--- config.mk ---
export PLATFORM = asap7
export DESIGN_NAME = frame_rx_param
export DESIGN_NICKNAME = d
export VERILOG_FILES = /design/src/rtl/frame_rx_pkg.sv /design/src/rtl/frame_rx_edge.sv /design/src/rtl/frame_rx_param.sv
export SDC_FILE = /design/constraint.sdc
export NUM_CORES = 1
export LEC_CHECK = 0
export ABC_AREA = 1
export BUFFER_PORTS_ARGS = -buffer_cell BUFx4_ASAP7_75t_R
export CAP_MARGIN = 20
export CORE_ASPECT_RATIO = 1.2
export CORE_MARGIN = 1
export CORE_UTILIZATION = 46
export CORNER = BC
export CTS_CLUSTER_SIZE = 30
export DETAILED_ROUTE_END_ITERATION = 8
export PLACE_DENSITY = 0.65
export SYNTH_ARGS = -nofsm -noshare
export SYNTH_HDL_FRONTEND = slang
export SYNTH_HIERARCHICAL = 1
export SYNTH_MINIMUM_KEEP_SIZE = 0
export SYNTH_SLANG_ARGS = --single-unit
--- constraint.sdc ---
# times in ps, capacitances in fF
create_clock -name clk_16M -period 370 [get_ports clk_16M]
set_clock_uncertainty 10 [all_clocks]
set_input_delay 37 -clock clk_16M [delete_from_list [all_inputs] [get_ports clk_16M]]
set_output_delay 37 -clock clk_16M [all_outputs]
set_load 5 [all_outputs]
--- src/rtl/frame_rx_pkg.sv ---
// Shared types and sizing helpers for the framed serial receiver.
package frame_rx_pkg;

   typedef enum logic [1:0] {
      IDLE = 2'd0,
      GAP  = 2'd1,
      DATA = 2'd2,
      OUT  = 2'd3
   } state_t;

   // Total bits per frame: header, all fields, and separators between fields.
   function automatic int nbits(input int hdr_bits, input int nfield,
                                input int fw, input int sep_bits);
      return hdr_bits + nfield * fw + (nfield - 1) * sep_bits;
   endfunction

   // A high run longer than this many clocks counts as the frame gap.
   function automatic int gap_thresh(input int idle_bits, input int spb);
      return idle_bits * spb - 9;
   endfunction

endpackage

--- src/rtl/frame_rx_edge.sv ---
// Two-flop synchroniser for the serial line with rise/fall strobes.
module frame_rx_edge (
   input  logic clk_16M,
   input  logic rst,
   input  logic data_i,
   output logic f2,
   output logic rise,
   output logic fall
);

   logic f1;

   // Bring the asynchronous line into the clk_16M domain.
   always_ff @(posedge clk_16M or posedge rst) begin
      if (rst) begin
         f1 <= 1'b0;
         f2 <= 1'b0;
      end else begin
         f1 <= data_i;
         f2 <= f1;
      end
   end

   assign rise = f1 & ~f2;
   assign fall = ~f1 & f2;

endmodule

--- src/rtl/frame_rx_param.sv ---
// Gap-qualified framed serial receiver: header check, field/separator capture.
module frame_rx_param
   import frame_rx_pkg::*;
#(
   parameter int SPB       = 16,
   parameter int IDLE_BITS = 9,
   parameter int HDR_BITS  = 2,
   parameter logic [HDR_BITS-1:0] HDR_VAL = '0,
   parameter int NFIELD    = 2,
   parameter int FW        = 8,
   parameter int SEP_BITS  = 2,
   parameter int INVERT    = 1,
   localparam int DW       = NFIELD * FW,
   localparam int SW       = (NFIELD > 1) ? (NFIELD - 1) * SEP_BITS : 1
) (
   input  logic          clk_16M,
   input  logic          rst,
   input  logic          data_i,
   output logic [DW-1:0] data_o,
   output logic [SW-1:0] sep_o,
   output logic          done,
   output logic          err
);

   localparam int NBITS  = nbits(HDR_BITS, NFIELD, FW, SEP_BITS);
   localparam int THRESH = gap_thresh(IDLE_BITS, SPB);
   localparam int RUN_W  = $clog2(THRESH + 2);
   localparam int SMP_W  = $clog2(SPB);
   localparam int BIT_W  = (NBITS > 1) ? $clog2(NBITS) : 1;

   localparam logic [RUN_W-1:0] RUN_THR  = RUN_W'(THRESH);
   localparam logic [SMP_W-1:0] SMP_A    = SMP_W'(SPB / 2 - 2);
   localparam logic [SMP_W-1:0] SMP_B    = SMP_W'(SPB / 2 - 1);
   localparam logic [SMP_W-1:0] SMP_MID  = SMP_W'(SPB / 2);
   localparam logic [SMP_W-1:0] SMP_LAST = SMP_W'(SPB - 1);
   localparam logic [BIT_W-1:0] BIT_LAST = BIT_W'(NBITS - 1);

   state_t               state_reg, state_next;
   logic [RUN_W-1:0]     run_reg;
   logic [SMP_W-1:0]     smp_reg;
   logic [BIT_W-1:0]     bit_reg;
   logic                 samp_a_reg, samp_b_reg;
   logic [NBITS-1:0]     cap_reg;
   logic                 f2, rise, fall;
   logic                 vote;
   logic                 hdr_ok;
   logic [DW-1:0]        data_w;
   logic [SW-1:0]        sep_w;

   frame_rx_edge u_edge (
      .clk_16M (clk_16M),
      .rst     (rst),
      .data_i  (data_i),
      .f2      (f2),
      .rise    (rise),
      .fall    (fall)
   );

   assign vote   = (samp_a_reg & samp_b_reg) | (samp_a_reg & f2) | (samp_b_reg & f2);
   assign hdr_ok = (cap_reg[HDR_BITS-1:0] == HDR_VAL);

   // Unpack the capture register: field 0 follows the header, each later
   // field is preceded by its separator group.
   for (genvar gi = 0; gi < NFIELD; gi++) begin : g_field
      localparam int OFF = (gi == 0) ? HDR_BITS
                                     : HDR_BITS + FW + (gi - 1) * (SEP_BITS + FW) + SEP_BITS;
      if (INVERT != 0) begin : g_inv
         assign data_w[gi*FW +: FW] = ~cap_reg[OFF +: FW];
      end else begin : g_raw
         assign data_w[gi*FW +: FW] = cap_reg[OFF +: FW];
      end
   end

   if (NFIELD > 1) begin : g_sep
      for (genvar gi = 1; gi < NFIELD; gi++) begin : g_grp
         localparam int OFF = HDR_BITS + FW + (gi - 1) * (SEP_BITS + FW);
         assign sep_w[(gi-1)*SEP_BITS +: SEP_BITS] = cap_reg[OFF +: SEP_BITS];
      end
   end else begin : g_nosep
      assign sep_w = '0;
   end

   // State register.
   always_ff @(posedge clk_16M or posedge rst) begin
      if (rst) state_reg <= IDLE;
      else     state_reg <= state_next;
   end

   // Next-state decode; done/err are asserted for the single OUT cycle.
   always_comb begin
      state_next = state_reg;
      done       = 1'b0;
      err        = 1'b0;
      case (state_reg)
         IDLE: if (rise) state_next = GAP;
         GAP:  if (fall) state_next = (run_reg > RUN_THR) ? DATA : IDLE;
         DATA: if (smp_reg == SMP_MID && bit_reg == BIT_LAST) state_next = OUT;
         OUT: begin
            done       = hdr_ok;
            err        = ~hdr_ok;
            state_next = IDLE;
         end
         default: state_next = IDLE;
      endcase
   end

   // Run, sample and bit counters plus majority-vote bit capture.
   always_ff @(posedge clk_16M or posedge rst) begin
      if (rst) begin
         run_reg    <= '0;
         smp_reg    <= '0;
         bit_reg    <= '0;
         samp_a_reg <= 1'b0;
         samp_b_reg <= 1'b0;
         cap_reg    <= '0;
      end else begin
         case (state_reg)
            IDLE: if (rise) run_reg <= '0;
            GAP: begin
               if (run_reg != '1) run_reg <= run_reg + 1'b1;
               if (fall) begin
                  smp_reg <= '0;
                  bit_reg <= '0;
               end
            end
            DATA: begin
               // Edges on the line are ignored here: timing is free-running.
               if (smp_reg == SMP_LAST) begin
                  smp_reg <= '0;
                  bit_reg <= bit_reg + 1'b1;
               end else begin
                  smp_reg <= smp_reg + 1'b1;
               end
               if (smp_reg == SMP_A)   samp_a_reg       <= f2;
               if (smp_reg == SMP_B)   samp_b_reg       <= f2;
               if (smp_reg == SMP_MID) cap_reg[bit_reg] <= vote;
            end
            default: ;
         endcase
      end
   end

   // Publish fields and separators only for frames with a matching header;
   // they appear on the edge that ends the done pulse and hold until the next.
   always_ff @(posedge clk_16M or posedge rst) begin
      if (rst) begin
         data_o <= '0;
         sep_o  <= '0;
      end else if (state_reg == OUT && hdr_ok) begin
         data_o <= data_w;
         sep_o  <= sep_w;
      end
   end

endmodule

; ---- Word level (Yosys, flattened, before mapping)
; Cells that the tools add are included.
; W data, S select, Z words.
[op_classes]
addsub = 3
order_cmp = 3
eq_ne = 14
n_mux = 19
bitwise = 12
n_reduce_logical = 14
[ops]
columns = cell, count
row1 = $bwmux W20, 1
row2 = $mux W8, 2
row3 = $not A8 Y8, 2
row4 = $pmux W8 S2, 1
row5 = $mux W5, 2
row6 = $ne A2 B2 Y1 const B, 5
row7 = $pmux W5 S2, 1
row8 = $reduce_and A3 Y1, 3
row9 = $add A8 B1 Y8 const B, 1
row10 = $eq A4 B3 Y1 const B, 2
row11 = $eq A4 B4 Y1 const B, 2
row12 = $gt A8 B8 Y1 const B, 1
row13 = $mux W2, 4
row14 = $mux W4, 2
row15 = $ne A8 B8 Y1 const B, 1
row16 = $pmux W2 S4, 1
row17 = $pmux W4 S2, 1
row18 = $reduce_and A2 Y1, 4
row19 = $lt A5 B6 Y1 const B, 1
row20 = $add A5 B1 Y5 const B, 1
row21 = $and A1 B1 Y1, 5
row22 = $demux W1 S5, 1
row23 = $eq A5 B5 Y1 const B, 1
row24 = $ge A5 B1 Y1 const B, 1
row25 = other kinds (9), 19
[totals]
reg_bits = 61
input_bits = 3
output_inout_bits = 20
elab_cells = 76

; ---- Depth between registers and ports, before layout
; Gate-level depths: netlist (run 1).
[logic_depth]
ltp_word = 5
ltp_mapped = 9
ltp_nobuf = 9

; ---- Modules after synthesis
; Netlist (run 1), hierarchy kept.
[modules_own_cells]
columns = mod, n_inst, cells_each, area_per_inst_um2, seq_area_each_um2
row1 = frame_rx_param, 1, 354, 49.280, 22.366
row2 = frame_rx_edge, 1, 8, 1.312, 0.758

; ---- Worst setup path after synthesis (run 1)
; Ideal clock, no wire load.
[synth_path]
path_kind = register to register
startpoint = register state_reg[1]
endpoint = register bit_reg[2]
setup_time_ps = 15.3
t_arrival_ps = 172.3
path_slack_ps = 172.4
stages_incl_launch_ff = 9
period_less_slack_ps = 197.6
path_cell_list = DFFASRHQNx1 > INVx2 > NAND2x2 > INVx8 > OAI21x1 > INVx3 > NAND2x2 > NAND2x1 > OAI21x1
[synth_between]
elab_chain_len = 3
elab_cells_between_ends = 7
cone_classes = eq/ne (4) / mux (1) / reduce/logical (2)
[synth_rtl]
columns = element, line_no
row1 = from (decl), frame_rx_param.sv:38  ; state_t state_reg, state_next;
row2 = from (signal assigned), frame_rx_param.sv:86  ; else state_reg <= state_next;
row3 = $eq A2 B2 Y1 / $eq A2 B1 Y1 (equally long branches), frame_rx_param.sv:117  ; case (state_reg)
row4 = $ne A2 B2 Y1 (no line) / $reduce_bool A2 Y1 (equally long branches), -
row5 = $reduce_and A3 Y1 (no line), -
row6 = to (signal assigned), frame_rx_param.sv:130  ; bit_reg <= bit_reg + 1'b1;
row7 = to (decl), frame_rx_param.sv:41  ; logic [BIT_W-1:0] bit_reg;
; Several ways; a longest one is shown, not always the timed one.
; A chain may end at the register's enable or synchronous reset.

; ---- Final worst setup path (run 1)
[layout_path]
startpoint = register state_reg[0]
endpoint = output port done
[layout_between]
elab_chain_len = 2
[layout_rtl]
columns = element, line_no
row1 = $eq A2 B2 Y1, frame_rx_param.sv:94  ; case (state_reg)
row2 = $mux W1, frame_rx_param.sv:94
row3 = to (decl), frame_rx_param.sv:21  ; output logic done,
; Every way passes these cells.

==> flow_summary.html, run 1 <==
<table>
<tr><th>Metric</th><th>Value</th></tr>
<tr><th colspan="2">Outcome</th></tr>
<tr><td>Status</td><td>complete, no violations</td></tr>
<tr><th colspan="2">Critical path</th></tr>
<tr><td>Worst setup SP type</td><td>flip-flop</td></tr>
<tr><td>Kind of end point of the critical path</td><td>output port</td></tr>
<tr><td>Arrival time at the worst endpoint</td><td>~230 ps</td></tr>
<tr><td>Crit path launch</td><td>state_reg[0]</td></tr>
<tr><td>Largest fanout on the critical path</td><td>20</td></tr>
<tr><td>Category of the most critical setup path</td><td>flip-flop to output port</td></tr>
<tr><td>Data required, critical path</td><td>323 ps</td></tr>
<tr><td>Crit Reg-Reg Startpoint</td><td>state_reg[0]</td></tr>
<tr><th colspan="2">Routing</th></tr>
<tr><td>Detailed Route WL</td><td>817 um</td></tr>
<tr><td>Vias after detailed routing</td><td>3209</td></tr>
<tr><td>M2 Wirelength</td><td>310 um</td></tr>
<tr><td>Ratio of routed vias to standard cells</td><td>5.96</td></tr>
<tr><td>Highest metal used</td><td>M5</td></tr>
<tr><td>Avg WL per Cell</td><td>1.52 um</td></tr>
<tr><td>M4 routed WL</td><td>41 um</td></tr>
<tr><td>Number of design-rule violations left by the first detailed-router iteration</td><td>28</td></tr>
<tr><td>Sum of M3 wire segment lengths after detailed routing</td><td>446 um</td></tr>
<tr><td>Remaining routing DRC violations</td><td>0</td></tr>
<tr><td>Final ANT Viol Nets</td><td>0</td></tr>
<tr><td>Detailed-routing iteration count for the pre-antenna-repair pass</td><td>2</td></tr>
<tr><th colspan="2">Cells and area</th></tr>
<tr><td>Nets@finish</td><td>approximately 450</td></tr>
<tr><td>Diode insertion count for antenna repair</td><td>0</td></tr>
<tr><td>Area growth, synth to finish</td><td>17.3%</td></tr>
<tr><td>Post-route non-filler standard cell count</td><td>538</td></tr>
<tr><td>Fraction of final layout cells sized beyond drive strength 1</td><td>0.163</td></tr>
<tr><td>Max reg flops</td><td>20</td></tr>
<tr><td>Utilization after layout</td><td>0.551</td></tr>
<tr><th colspan="2">Yosys</th></tr>
<tr><td>Post-synthesis sequential area ratio</td><td>0.457</td></tr>
<tr><td>Count of unique library cells instantiated by Yosys</td><td>30</td></tr>
<tr><td>Area of the mapped netlist</td><td>50.6 sq um</td></tr>
<tr><td>Number of standard cells after synthesis</td><td>362</td></tr>
<tr><td>Simple logic cell fraction of the synthesized area</td><td>0.289</td></tr>
<tr><td>Mean instance size in the synthesized netlist</td><td>0.140 sq um</td></tr>
<tr><td>Synth warnings</td><td>33</td></tr>
<tr><td>Adder and majority gate portion of the synthesized area</td><td>0.00259</td></tr>
<tr><td>Main combinational cell family by area after synthesis</td><td>simple AND/OR/NAND/NOR gates</td></tr>
<tr><td>Xor/xnor cell area share of the yosys netlist</td><td>0.0127</td></tr>
<tr><td>Complex-gate fraction of the synthesized area</td><td>0.154</td></tr>
<tr><td>Synthesized flop and latch total</td><td>61</td></tr>
<tr><th colspan="2">Clock tree</th></tr>
<tr><td>Clock latency reported for the late side of the worst-skew pair</td><td>46 ps</td></tr>
<tr><td>Clock-pin slew of the registers on the worst-case setup and hold paths</td><td>16 ps</td></tr>
<tr><td>Number of buffers inserted during clock tree synthesis</td><td>9</td></tr>
<tr><td>H-tree lvl count</td><td>3</td></tr>
<tr><td>Clock net sink count</td><td>61</td></tr>
<tr><td>CTS tree</td><td>done</td></tr>
<tr><td>Clock Path Buffers</td><td>2</td></tr>
<tr><td>CTS root buf</td><td>BUFx4_ASAP7_75t_R</td></tr>
<tr><td>Number of instances resized during post-cts repair</td><td>0</td></tr>
<tr><td>Number of setup buffers added after CTS</td><td>0</td></tr>
<tr><th colspan="2">Global route</th></tr>
<tr><td>Pin count of the biggest net entering global routing</td><td>32</td></tr>
<tr><td>Via count of the first global-routing pass</td><td>around 3000</td></tr>
<tr><td>Total routing resource utilization after global routing</td><td>0.0691</td></tr>
<tr><td>Wire length of the first global-routing pass</td><td>1390 um</td></tr>
<tr><td>Congestion Overflow GR</td><td>0</td></tr>
<tr><th colspan="2">Timing</th></tr>
<tr><td>Fmax</td><td>roughly 3.6 GHz</td></tr>
<tr><td>Worst-case headroom to the max-slew limit</td><td>0.392</td></tr>
<tr><td>Final number of hold-violating endpoints</td><td>0</td></tr>
<tr><td>Final worst setup slack</td><td>just over 90 ps</td></tr>
<tr><td>Period minus WS final</td><td>276 ps</td></tr>
<tr><td>Worst Max-Slew Pin Slew</td><td>195 ps</td></tr>
<tr><td>Period utilisation layout</td><td>0.747</td></tr>
<tr><td>Setup Total Neg Slack</td><td>0 ps</td></tr>
<tr><td>Max-slew violation total from the final report</td><td>0</td></tr>
<tr><td>Unrepaired setup endpoints after global routing</td><td>no</td></tr>
<tr><td>Final setup violation count</td><td>0</td></tr>
<tr><th colspan="2">Placed design</th></tr>
<tr><td>Place WS</td><td>123 ps</td></tr>
<tr><td>Placer's final routability congestion estimate</td><td>0.552</td></tr>
<tr><td>Post-DP HPWL</td><td>slightly above 600 um</td></tr>
<tr><td>Placed insts</td><td>519</td></tr>
<tr><td>Buffers on Ports</td><td>22</td></tr>
<tr><th colspan="2">Power and ir drop</th></tr>
<tr><td>Static Leak</td><td>28.6 nW</td></tr>
<tr><td>Cell Pwr Density</td><td>8110 nW/um^2</td></tr>
<tr><td>Design Power</td><td>0.482 mW</td></tr>
<tr><td>IR Drop Worst-Case VDD</td><td>0.00317 V</td></tr>
<tr><th colspan="2">Die</th></tr>
<tr><td>Chip width</td><td>11.6 um</td></tr>
<tr><td>Effective utilization at floorplan</td><td>0.469</td></tr>
<tr><td>Height of the die</td><td>13.5 um</td></tr>
<tr><td>Die area</td><td>around 160 sq um</td></tr>
<tr><td>Top-level port count</td><td>23</td></tr>
<tr><td>Core area</td><td>108 sq um</td></tr>
<tr><td>Cell Rows</td><td>42</td></tr>
<tr><th colspan="2">Min path</th></tr>
<tr><td>Worst min-delay path category</td><td>primary input to asynchronous set/reset pin</td></tr>
<tr><th colspan="2">Job</th></tr>
<tr><td>Total of max-cap violations</td><td>0</td></tr>
</table>
## layout by cell type, fill, tap and decap left out, drive strengths merged
cell type and count:
AND2 9, XOR2 4, NAND2 47, NAND3 22
TIEHI 61, NOR2 29, MAJ 1, BUF 40
OR4 4, OA21 5, AND3 25, INV 73
DFFASRHQN 61, AND4 1, OAI21 35, AO21 29
AOI22 1, AO22 1, NOR3 3, AOI21 2
AOI211 1
## worst paths after layout
kind                       cells after the start         end  slack [ps]
max                                            3        done          94
min                                            4   u_edge/f1           7
max reg2reg                                    4   data_o[1]         117
min reg2reg                                    1  run_reg[7]          29
max in group asynchronous                      4  cap_reg[3]         232
min in group clk_16M                           3   u_edge/f1           8
## repair_timing
| item | 4_1_cts | 5_1_grt |
|---|---|---|
| setup endpoints to repair | 0 | 0 |
| endpoints found under the hold margin | 3 | 0 |
| hold buffers | 4 | 0 |
## cell families (layout without fill, tap and decap cells)
| group | Yosys count | in the layout |
|---|---|---|
| XOR/XNOR | 4 | 4 |
| AND/OR/NAND/NOR | 140 | 140 |
| AO/OA/AOI/OAI | 74 | 74 |
| adder cells (fa/ha/maj) | 1 | 1 |
| buffers and inverters | 80 | 113 |
| flip-flops | 61 | 61 |
| other | 2 | 61 |
## synth_stat cells
cell                     count  area share
AOI22x1_ASAP7_75t_R          1      0.0029
AND4x1_ASAP7_75t_R           1      0.0020
INVx2_ASAP7_75t_R            3      0.0035
DFFASRHQNx1_ASAP7_75t_R     61        0.46
AND3x1_ASAP7_75t_R          25       0.043
AO21x1_ASAP7_75t_R          29       0.050
NAND2x1_ASAP7_75t_R         45       0.078
NOR3x2_ASAP7_75t_R           1      0.0058
XOR2x2_ASAP7_75t_R           4       0.013
INVx8_ASAP7_75t_R            1      0.0029
INVx4_ASAP7_75t_R            2      0.0035
TIEHIx1_ASAP7_75t_R          2      0.0017
NAND2x2_ASAP7_75t_R          2      0.0058
NAND3x1_ASAP7_75t_R         22       0.070
AND2x4_ASAP7_75t_R           1      0.0029
OAI21x1_ASAP7_75t_R         35       0.081
AO22x1_ASAP7_75t_R           1      0.0026
OA21x2_ASAP7_75t_R           5       0.010
BUFx2_ASAP7_75t_R            7       0.010
AOI211x1_ASAP7_75t_R         1      0.0035
NOR2x1_ASAP7_75t_R          26       0.045
NOR2x2_ASAP7_75t_R           3      0.0086
AND2x2_ASAP7_75t_R           8       0.014
INVx1_ASAP7_75t_R           64       0.055
AOI21x1_ASAP7_75t_R          2      0.0046
INVx3_ASAP7_75t_R            1      0.0014
NOR3x1_ASAP7_75t_R           2      0.0063
BUFx6f_ASAP7_75t_R           2      0.0058
OR4x1_ASAP7_75t_R            4      0.0081
MAJx2_ASAP7_75t_R            1      0.0026
## metrics by stage
step	hold slack [ps]	area, sq um
2_1_floorplan	13.9	53.2
3_3_place_gp	29.4	57.2
3_5_place_dp	28.9	57.2
4_1_cts	5.84	59.4
5_1_grt	5.18	59.4
6_report	6.51	59.4
## routing by layer
metal | vias to the layer above | track usage
M7 | - | 0
M6 | 0 | 0
M5 | 0 | 0.0237
M4 | 23 | 0.0173
M3 | 119 | 0.148
M2 | 1809 | 0.147
M1 | 1258 | -
## critical path: stages (launching register included)
cell and delay (ps):
DFFASRHQNx1_ASAP7_75t_R 66, NOR2x1_ASAP7_75t_R 59, AND2x2_ASAP7_75t_R 32, BUFx4_ASAP7_75t_R 22
## layout make-up
type | count | area (sq um)
inverter | 71 | 3.37
tie | 61 | 2.67
timing repair buffer | 27 | 2.68
sequential | 61 | 23.1
clock inverter | 2 | 0.160
clock buffer | 13 | 1.69
tap | 84 | 2.45
multi-input combinational | 219 | 23.2
fill | 583 | 48.4
## where the power goes
group | switching [mW] | internal, mW
clock | 0.0921 | 0.119
sequential | 0.0196 | 0.159
combinational | 0.0597 | 0.0327
total | 0.171 | 0.310
Note: power is estimated with default switching activity, not from simulation.
==> inputs of run 2 (changes only) <==
Clock period 370 ps to 280 ps, I/O delays scaled along.
==> flow_summary.html, run 2 (synthesis results as in run 1) <==
<table>
<tr><th>Metric</th><th>Value</th></tr>
<tr><th colspan="2">Outcome</th></tr>
<tr><td>Status</td><td>complete, no violations</td></tr>
<tr><th colspan="2">Power and ir drop</th></tr>
<tr><td>Relative contribution of the clock network to total power</td><td>0.432 (-0.005)</td></tr>
<tr><td>Static Leak</td><td>28.8 nW (+0.60%)</td></tr>
<tr><td>Cell Pwr Density</td><td>10600 nW/um^2 (+31%)</td></tr>
<tr><td>Combinational Power Share</td><td>0.196 (+0.004)</td></tr>
<tr><td>IR Drop Worst-Case VDD</td><td>0.00496 V (+56%)</td></tr>
<tr><td>Fraction of power consumed by sequential logic</td><td>0.372 (about the same)</td></tr>
<tr><td>Internal power</td><td>0.408 mW (+31%)</td></tr>
<tr><td>Switch share</td><td>0.357 (+0.000877)</td></tr>
<tr><td>Switching power of the nets</td><td>0.226 mW (+32%)</td></tr>
<tr><th colspan="2">Routing</th></tr>
<tr><td>Final ANT Viol Nets</td><td>0 (unchanged)</td></tr>
<tr><td>Detailed Route WL</td><td>802 um (-1.8%)</td></tr>
<tr><td>Detailed-routing iteration count for the pre-antenna-repair pass</td><td>4 (+2)</td></tr>
<tr><td>Avg WL per Cell</td><td>1.48 um (-2.7%)</td></tr>
<tr><td>Vias after detailed routing</td><td>3117 (-2.9%)</td></tr>
<tr><td>Ratio of routed vias to standard cells</td><td>5.74 (-3.8%)</td></tr>
<tr><td>Number of design-rule violations left by the first detailed-router iteration</td><td>50 (+79%)</td></tr>
<tr><td>Remaining routing DRC violations</td><td>0 (unchanged)</td></tr>
<tr><th colspan="2">Critical path</th></tr>
<tr><td>Arrival time at the worst endpoint</td><td>205 ps (-25 ps)</td></tr>
<tr><td>Cell with the largest stage delay on the worst path</td><td>DFFASRHQNx1_ASAP7_75t_R</td></tr>
<tr><td>Largest fanout on the critical path</td><td>19 (-5.0%)</td></tr>
<tr><td>Worst setup SP type</td><td>flip-flop</td></tr>
<tr><td>Worst R2R Setup Slack</td><td>55 ps (-62 ps)</td></tr>
<tr><td>WP buf/inv</td><td>2 (+1)</td></tr>
<tr><td>Cell class contributing the biggest share of worst-path delay</td><td>flip-flops</td></tr>
<tr><td>Kind of end point of the critical path</td><td>output port</td></tr>
<tr><td>CP max stage delay</td><td>65 ps (about the same)</td></tr>
<tr><td>Crit Reg-Reg Startpoint</td><td>state_reg[0]</td></tr>
<tr><td>Data required, critical path</td><td>242 ps (-81 ps)</td></tr>
<tr><td>Category of the most critical setup path</td><td>flip-flop to output port</td></tr>
<tr><td>Crit path launch</td><td>state_reg[0]</td></tr>
<tr><td>Cells along the critical path</td><td>NOR2x1 -&gt; BUFx3 -&gt; OA21x2 -&gt; BUFx4</td></tr>
<tr><th colspan="2">Global route</th></tr>
<tr><td>Pin count of the biggest net entering global routing</td><td>60 (+88%)</td></tr>
<tr><td>Via count of the first global-routing pass</td><td>3041 (+1.6%)</td></tr>
<tr><td>Total routing resource utilization after global routing</td><td>0.0694 (+0.000332)</td></tr>
<tr><td>Wire length of the first global-routing pass</td><td>1400 um (+1.1%)</td></tr>
<tr><td>Congestion Overflow GR</td><td>0 (unchanged)</td></tr>
<tr><td>M2 Resource Use GR</td><td>0.145 (-0.00220)</td></tr>
<tr><td>M3 Usage GRT</td><td>0.149 (+0.00118)</td></tr>
<tr><td>Global Route M4 Usage</td><td>0.0194 (+0.00204)</td></tr>
<tr><td>Most crowded layer after global routing</td><td>M3</td></tr>
<tr><th colspan="2">Timing</th></tr>
<tr><td>Period utilisation layout</td><td>0.868</td></tr>
<tr><td>Setup Total Neg Slack</td><td>0 ps (unchanged)</td></tr>
<tr><td>Unrepaired setup endpoints after global routing</td><td>no</td></tr>
<tr><td>Worst-case headroom to the max-slew limit</td><td>0.583 (+0.191)</td></tr>
<tr><td>Final worst setup slack</td><td>37.1 ps (-56.4 ps)</td></tr>
<tr><td>Worst Max-Slew Pin Slew</td><td>133 ps (-61.2 ps)</td></tr>
<tr><td>Fmax</td><td>4.12 GHz</td></tr>
<tr><td>Final setup violation count</td><td>0 (unchanged)</td></tr>
<tr><td>Final number of hold-violating endpoints</td><td>0 (unchanged)</td></tr>
<tr><td>Period minus WS final</td><td>243 ps</td></tr>
<tr><td>Max-slew violation total from the final report</td><td>0 (unchanged)</td></tr>
<tr><th colspan="2">Die</th></tr>
<tr><td>Effective utilization at floorplan</td><td>0.469 (unchanged)</td></tr>
<tr><td>Height of the die</td><td>13.5 um (unchanged)</td></tr>
<tr><td>Chip width</td><td>11.6 um (unchanged)</td></tr>
<tr><td>Core area</td><td>108 sq um (unchanged)</td></tr>
<tr><td>Cell Rows</td><td>42 (unchanged)</td></tr>
<tr><td>Die area</td><td>156 sq um (unchanged)</td></tr>
<tr><td>Top-level port count</td><td>23 (unchanged)</td></tr>
<tr><th colspan="2">Placed design</th></tr>
<tr><td>Placer's final routability congestion estimate</td><td>0.554 (+0.27%)</td></tr>
<tr><td>Post-DP HPWL</td><td>605 um (-0.30%)</td></tr>
<tr><td>Place WS</td><td>59.6 ps (-63.3 ps)</td></tr>
<tr><td>Buffers on Ports</td><td>22 (unchanged)</td></tr>
<tr><td>Placed standard-cell area</td><td>57.3 sq um (+0.20%)</td></tr>
<tr><th colspan="2">Clock tree</th></tr>
<tr><td>CTS root buf</td><td>BUFx4_ASAP7_75t_R</td></tr>
<tr><td>Clock net sink count</td><td>61 (unchanged)</td></tr>
<tr><td>Clock latency reported for the late side of the worst-skew pair</td><td>46 ps (about the same)</td></tr>
<tr><td>H-tree lvl count</td><td>3 (unchanged)</td></tr>
<tr><td>CTS tree</td><td>done</td></tr>
<tr><td>Number of instances resized during post-cts repair</td><td>0 (unchanged)</td></tr>
<tr><td>Number of buffers inserted during clock tree synthesis</td><td>9 (unchanged)</td></tr>
<tr><td>Clock-pin slew of the registers on the worst-case setup and hold paths</td><td>15 ps (about the same)</td></tr>
<tr><td>Clock Path Buffers</td><td>2 (unchanged)</td></tr>
<tr><th colspan="2">Cells and area</th></tr>
<tr><td>Nets@finish</td><td>457 (+0.88%)</td></tr>
<tr><td>Filler cells</td><td>613 (+5.1%)</td></tr>
<tr><td>Area growth, synth to finish</td><td>17.9%</td></tr>
<tr><td>Most frequent cells in the layout</td><td>INVx1_ASAP7_75t_R (64), DFFASRHQNx1_ASAP7_75t_R (61), TIEHIx1_ASAP7_75t_R (61)</td></tr>
<tr><td>Most common cell after layout, fill and taps aside</td><td>INVx1_ASAP7_75t_R</td></tr>
<tr><td>Max reg flops</td><td>20 (unchanged)</td></tr>
<tr><td>Fraction of final layout cells sized beyond drive strength 1</td><td>0.172 (+0.00912)</td></tr>
<tr><td>Diode insertion count for antenna repair</td><td>0 (unchanged)</td></tr>
<tr><td>Cell area after layout</td><td>59.6 sq um (+0.47%)</td></tr>
<tr><th colspan="2">Job</th></tr>
<tr><td>Total of max-cap violations</td><td>0 (unchanged)</td></tr>
<tr><th colspan="2">Min path</th></tr>
<tr><td>Worst min-delay path category</td><td>primary input to asynchronous set/reset pin</td></tr>
</table>
==> run 2: changes by cell type in the layout (fill, tap and decap cells not counted), sizes merged <==
cell  previous run  this run
BUF             40        45
==> run 2: routing by layer <==
metal,part of all wire,wire (um)
M7,0,0
M6,0.0012,1
M5,0.021,17
M4,0.042,34
M3,0.54,430
M2,0.40,319
==> run 2: path summary, 6_finish.rpt <==
| path | endpoint | cells past startpoint |
|---|---|---|
| min in group clk_16M | u_edge/f1 | 4 |
| max in group asynchronous | cap_reg[10] | 4 |
| min reg2reg | run_reg[7] | 1 |
| max reg2reg | bit_reg[4] | 7 |
| max | err | 4 |
| min | u_edge/f1 | 5 |
==> run 2: layout make-up <==
type                    instances  area [sq um]  area share
flip-flops and latches         61          23.1       0.388
repair buffers                 31          2.95      0.0494
clock buffers                  14          1.71      0.0286
inverters                      71          3.37      0.0565
tie cells                      61          2.67      0.0447
well taps                      84          2.45      0.0411
clock inverters                 2         0.160     0.00269
multi-input cells             219          23.2       0.389
==> run 2: stage by stage <==
step / util / hold slack (ps) / power, mW / instances
floorplan: - / 4.89 / 0.358 / 421
global placement: 0.532 / 24.0 / 0.362 / 521
detailed placement: 0.532 / 24.3 / 0.364 / 521
CTS: 0.553 / 7.14 / 0.638 / 543
global route: 0.553 / 6.39 / 0.656 / 543
finish: 0.553 / 8.04 / 0.634 / 543
==> run 2: power by group through the flow <==
stage                     combinational [mW]  clock, mW  sequential (mW)
after detailed placement               0.123          0            0.241
after global placement                 0.121          0            0.241
after floorplan                        0.123          0            0.235
final                                  0.124      0.273            0.236
after CTS                              0.125      0.277            0.236
after global routing                   0.132      0.287            0.237
==> run 2: what timing repair did <==
item,CTS,global route
hold buffers,6,0
hold endpoints to repair,3,0
setup buffers,0,0
==> run 2: tightest hold or removal path, cell delays in order <==
cell               delay [ps]
BUFx2_ASAP7_75t_R          10
BUFx4_ASAP7_75t_R          17
BUFx2_ASAP7_75t_R          13
INVx1_ASAP7_75t_R           4
BUFx2_ASAP7_75t_R          13
==> inputs of run 3 (changes only) <==
Settings changed: CORE_ASPECT_RATIO 1.2 to 1.5.
==> flow_summary.html, run 3 (synthesis results as in run 1) <==
<table>
<tr><th>Metric</th><th>Value</th></tr>
<tr><th colspan="2">Cells and area</th></tr>
<tr><td>Fraction of final layout cells sized beyond drive strength 1</td><td>0.170 (-0.00181)</td></tr>
<tr><td>Max reg flops</td><td>20 (unchanged)</td></tr>
<tr><td>Post-route non-filler standard cell count</td><td>552 (+1.7%)</td></tr>
<tr><td>Most frequent cells in the layout</td><td>INVx1_ASAP7_75t_R (64), DFFASRHQNx1_ASAP7_75t_R (61), TIEHIx1_ASAP7_75t_R (61)</td></tr>
<tr><td>Area growth, synth to finish</td><td>17.8% (about the same)</td></tr>
<tr><td>Most common cell after layout, fill and taps aside</td><td>INVx1_ASAP7_75t_R</td></tr>
<tr><td>Diode insertion count for antenna repair</td><td>0 (unchanged)</td></tr>
<tr><td>Nets@finish</td><td>457 (unchanged)</td></tr>
<tr><th colspan="2">Global route</th></tr>
<tr><td>Congestion Overflow GR</td><td>0 (unchanged)</td></tr>
<tr><td>Pin count of the biggest net entering global routing</td><td>60 (unchanged)</td></tr>
<tr><td>Via count of the first global-routing pass</td><td>3104 (+2.1%)</td></tr>
<tr><td>Wire length of the first global-routing pass</td><td>1440 um (+2.5%)</td></tr>
<tr><td>Total routing resource utilization after global routing</td><td>0.0711 (+0.00164)</td></tr>
<tr><th colspan="2">Critical path</th></tr>
<tr><td>Kind of end point of the critical path</td><td>output port</td></tr>
<tr><td>Cell with the largest stage delay on the worst path</td><td>DFFASRHQNx1_ASAP7_75t_R</td></tr>
<tr><td>Category of the most critical setup path</td><td>flip-flop to output port</td></tr>
<tr><td>Data required, critical path</td><td>242 ps (about the same)</td></tr>
<tr><td>Cell class contributing the biggest share of worst-path delay</td><td>flip-flops</td></tr>
<tr><td>WP buf/inv</td><td>2 (unchanged)</td></tr>
<tr><td>Cells along the critical path</td><td>NOR2x1 -&gt; BUFx3 -&gt; OA21x2 -&gt; BUFx4</td></tr>
<tr><td>Largest fanout on the critical path</td><td>19 (unchanged)</td></tr>
<tr><td>Arrival time at the worst endpoint</td><td>203 ps (about the same)</td></tr>
<tr><td>CP max stage delay</td><td>66 ps (about the same)</td></tr>
<tr><td>Worst setup SP type</td><td>flip-flop</td></tr>
<tr><th colspan="2">Power and ir drop</th></tr>
<tr><td>Internal power</td><td>0.375 mW (-8.0%)</td></tr>
<tr><td>Switch share</td><td>0.368 (+0.0108)</td></tr>
<tr><td>Static Leak</td><td>28.4 nW (-1.2%)</td></tr>
<tr><td>Fraction of power consumed by sequential logic</td><td>0.398 (+0.026)</td></tr>
<tr><td>Switching power of the nets</td><td>0.218 mW (-3.6%)</td></tr>
<tr><td>Relative contribution of the clock network to total power</td><td>0.392 (-0.040)</td></tr>
<tr><td>Cell Pwr Density</td><td>9950 nW/um^2 (-6.4%)</td></tr>
<tr><td>Combinational Power Share</td><td>0.209 (+0.013)</td></tr>
<tr><td>IR Drop Worst-Case VDD</td><td>0.00260 V (-48%)</td></tr>
<tr><td>Design Power</td><td>0.593 mW (-6.5%)</td></tr>
<tr><th colspan="2">Die</th></tr>
<tr><td>Height of the die</td><td>14.8 um (+10%)</td></tr>
<tr><td>Top-level port count</td><td>23 (unchanged)</td></tr>
<tr><td>Chip width</td><td>10.6 um (-8.7%)</td></tr>
<tr><td>Core area</td><td>108 sq um (+0.46%)</td></tr>
<tr><td>Effective utilization at floorplan</td><td>0.467 (-0.00215)</td></tr>
<tr><td>Cell Rows</td><td>47 (+12%)</td></tr>
<tr><td>Die area</td><td>157 sq um (+0.43%)</td></tr>
<tr><th colspan="2">Timing</th></tr>
<tr><td>Period utilisation layout</td><td>0.862 (-0.00523)</td></tr>
<tr><td>Final number of hold-violating endpoints</td><td>0 (unchanged)</td></tr>
<tr><td>Worst-case headroom to the max-slew limit</td><td>0.568 (-0.0153)</td></tr>
<tr><td>Unrepaired setup endpoints after global routing</td><td>no</td></tr>
<tr><td>Fmax</td><td>4.14 GHz (+0.61%)</td></tr>
<tr><td>Max-slew violation total from the final report</td><td>0 (unchanged)</td></tr>
<tr><td>Final worst setup slack</td><td>38.6 ps (+1.46 ps)</td></tr>
<tr><td>Period minus WS final</td><td>241 ps (-1.46 ps)</td></tr>
<tr><td>Setup Total Neg Slack</td><td>0 ps (unchanged)</td></tr>
<tr><td>Worst Max-Slew Pin Slew</td><td>138 ps (+4.89 ps)</td></tr>
<tr><td>Final setup violation count</td><td>0 (unchanged)</td></tr>
<tr><th colspan="2">Clock tree</th></tr>
<tr><td>Clock-pin slew of the registers on the worst-case setup and hold paths</td><td>15 ps (about the same)</td></tr>
<tr><td>Number of instances resized during post-cts repair</td><td>0 (unchanged)</td></tr>
<tr><td>CTS root buf</td><td>BUFx4_ASAP7_75t_R</td></tr>
<tr><td>CTS tree</td><td>done</td></tr>
<tr><td>Number of setup buffers added after CTS</td><td>0 (unchanged)</td></tr>
<tr><td>H-tree lvl count</td><td>3 (unchanged)</td></tr>
<tr><td>Clock latency reported for the late side of the worst-skew pair</td><td>46 ps (about the same)</td></tr>
<tr><td>Number of buffers inserted by hold repair at cts</td><td>6 (unchanged)</td></tr>
<tr><td>Clock net sink count</td><td>61 (unchanged)</td></tr>
<tr><td>Clock Path Buffers</td><td>2 (unchanged)</td></tr>
<tr><td>Number of buffers inserted during clock tree synthesis</td><td>9 (unchanged)</td></tr>
<tr><th colspan="2">Placed design</th></tr>
<tr><td>Post-DP HPWL</td><td>625 um (+3.2%)</td></tr>
<tr><td>Buffers on Ports</td><td>22 (unchanged)</td></tr>
<tr><td>Placed insts</td><td>531 (+1.9%)</td></tr>
<tr><td>Placer's final routability congestion estimate</td><td>0.540 (-2.4%)</td></tr>
<tr><td>Place WS</td><td>59.3 ps (-0.306 ps)</td></tr>
<tr><th colspan="2">Routing</th></tr>
<tr><td>Remaining routing DRC violations</td><td>0 (unchanged)</td></tr>
<tr><td>Number of design-rule violations left by the first detailed-router iteration</td><td>52 (+4.0%)</td></tr>
<tr><td>Detailed-routing iteration count for the pre-antenna-repair pass</td><td>3 (-1)</td></tr>
<tr><td>Avg WL per Cell</td><td>1.53 um (+3.5%)</td></tr>
<tr><td>Final ANT Viol Nets</td><td>0 (unchanged)</td></tr>
<tr><td>Ratio of routed vias to standard cells</td><td>5.75 (+0.14%)</td></tr>
<tr><td>Detailed Route WL</td><td>844 um (+5.2%)</td></tr>
<tr><td>Vias after detailed routing</td><td>3173 (+1.8%)</td></tr>
<tr><th colspan="2">Job</th></tr>
<tr><td>Total of max-cap violations</td><td>0 (unchanged)</td></tr>
<tr><th colspan="2">Outcome</th></tr>
<tr><td>Status</td><td>complete, no violations</td></tr>
<tr><th colspan="2">Min path</th></tr>
<tr><td>Worst min-delay path category</td><td>primary input to asynchronous set/reset pin</td></tr>
</table>
==> run 3: changes by cell type in the layout (fill, tap and decap cells not counted), sizes merged <==
cell  change
INV       -1
==> run 3: worst min-delay path, cell delays in order <==
cell               delay [ps]
BUFx2_ASAP7_75t_R          10
BUFx4_ASAP7_75t_R          17
BUFx2_ASAP7_75t_R          13
INVx1_ASAP7_75t_R           5
BUFx2_ASAP7_75t_R          13
==> run 3: final cells by class <==
type	instances	area [sq um]
Tap cell	94	2.74
Inverter	71	3.37
Clock inverter	1	0.0729
Tie cell	61	2.67
Clock buffer	14	1.44
Multi-Input combinational cell	219	23.2
Timing Repair Buffer	31	2.95
Sequential cell	61	23.1
Fill cell	613	48.7
==> run 3: path summary, 6_finish.rpt <==
check	startpoint	depth (start not counted)	slack [ps]	end
worst max-delay path	state_reg[0]	4	39	err
worst min-delay path	rst	5	10	u_edge/f2
worst max register to register	state_reg[0]	7	56	bit_reg[3]
worst min register to register	run_reg[7]	1	30	run_reg[7]
max in group asynchronous	rst	4	199	cap_reg[11]
min in group clk_16M	data_i	4	13	u_edge/f1
==> run 3: per-stage QoR <==
step / hold slack (ps) / utilization / cell area (sq um)
2_1_floorplan: 4.89 / - / 53.2
3_3_place_gp: 24.3 / 0.532 / 57.6
3_5_place_dp: 24.3 / 0.532 / 57.6
4_1_cts: 8.35 / 0.550 / 59.6
5_1_grt: 8.99 / 0.550 / 59.6
6_report: 10.0 / 0.550 / 59.6
==> run 3: routing by layer <==
| layer | wire length [um] | share of wire | up-vias | track usage |
|---|---|---|---|---|
| M1 | - | - | 1266 | - |
| M2 | 301 | 0.36 | 1779 | 0.143 |
| M3 | 480 | 0.57 | 106 | 0.159 |
| M4 | 45 | 0.053 | 22 | 0.0202 |
| M5 | 16 | 0.019 | 0 | 0.0212 |
| M6 | 0 | 0 | 0 | 0 |
| M7 | 0 | 0 | - | 0 |
==> run 3: power by group through the flow <==
stage               Sequential [mW]  Combinational (mW)  Clock, mW
floorplan                     0.235               0.123          0
global placement              0.241               0.121          0
detailed placement            0.241               0.122          0
CTS                           0.236               0.124      0.234
global route                  0.237               0.131      0.246
finish                        0.236               0.124      0.233
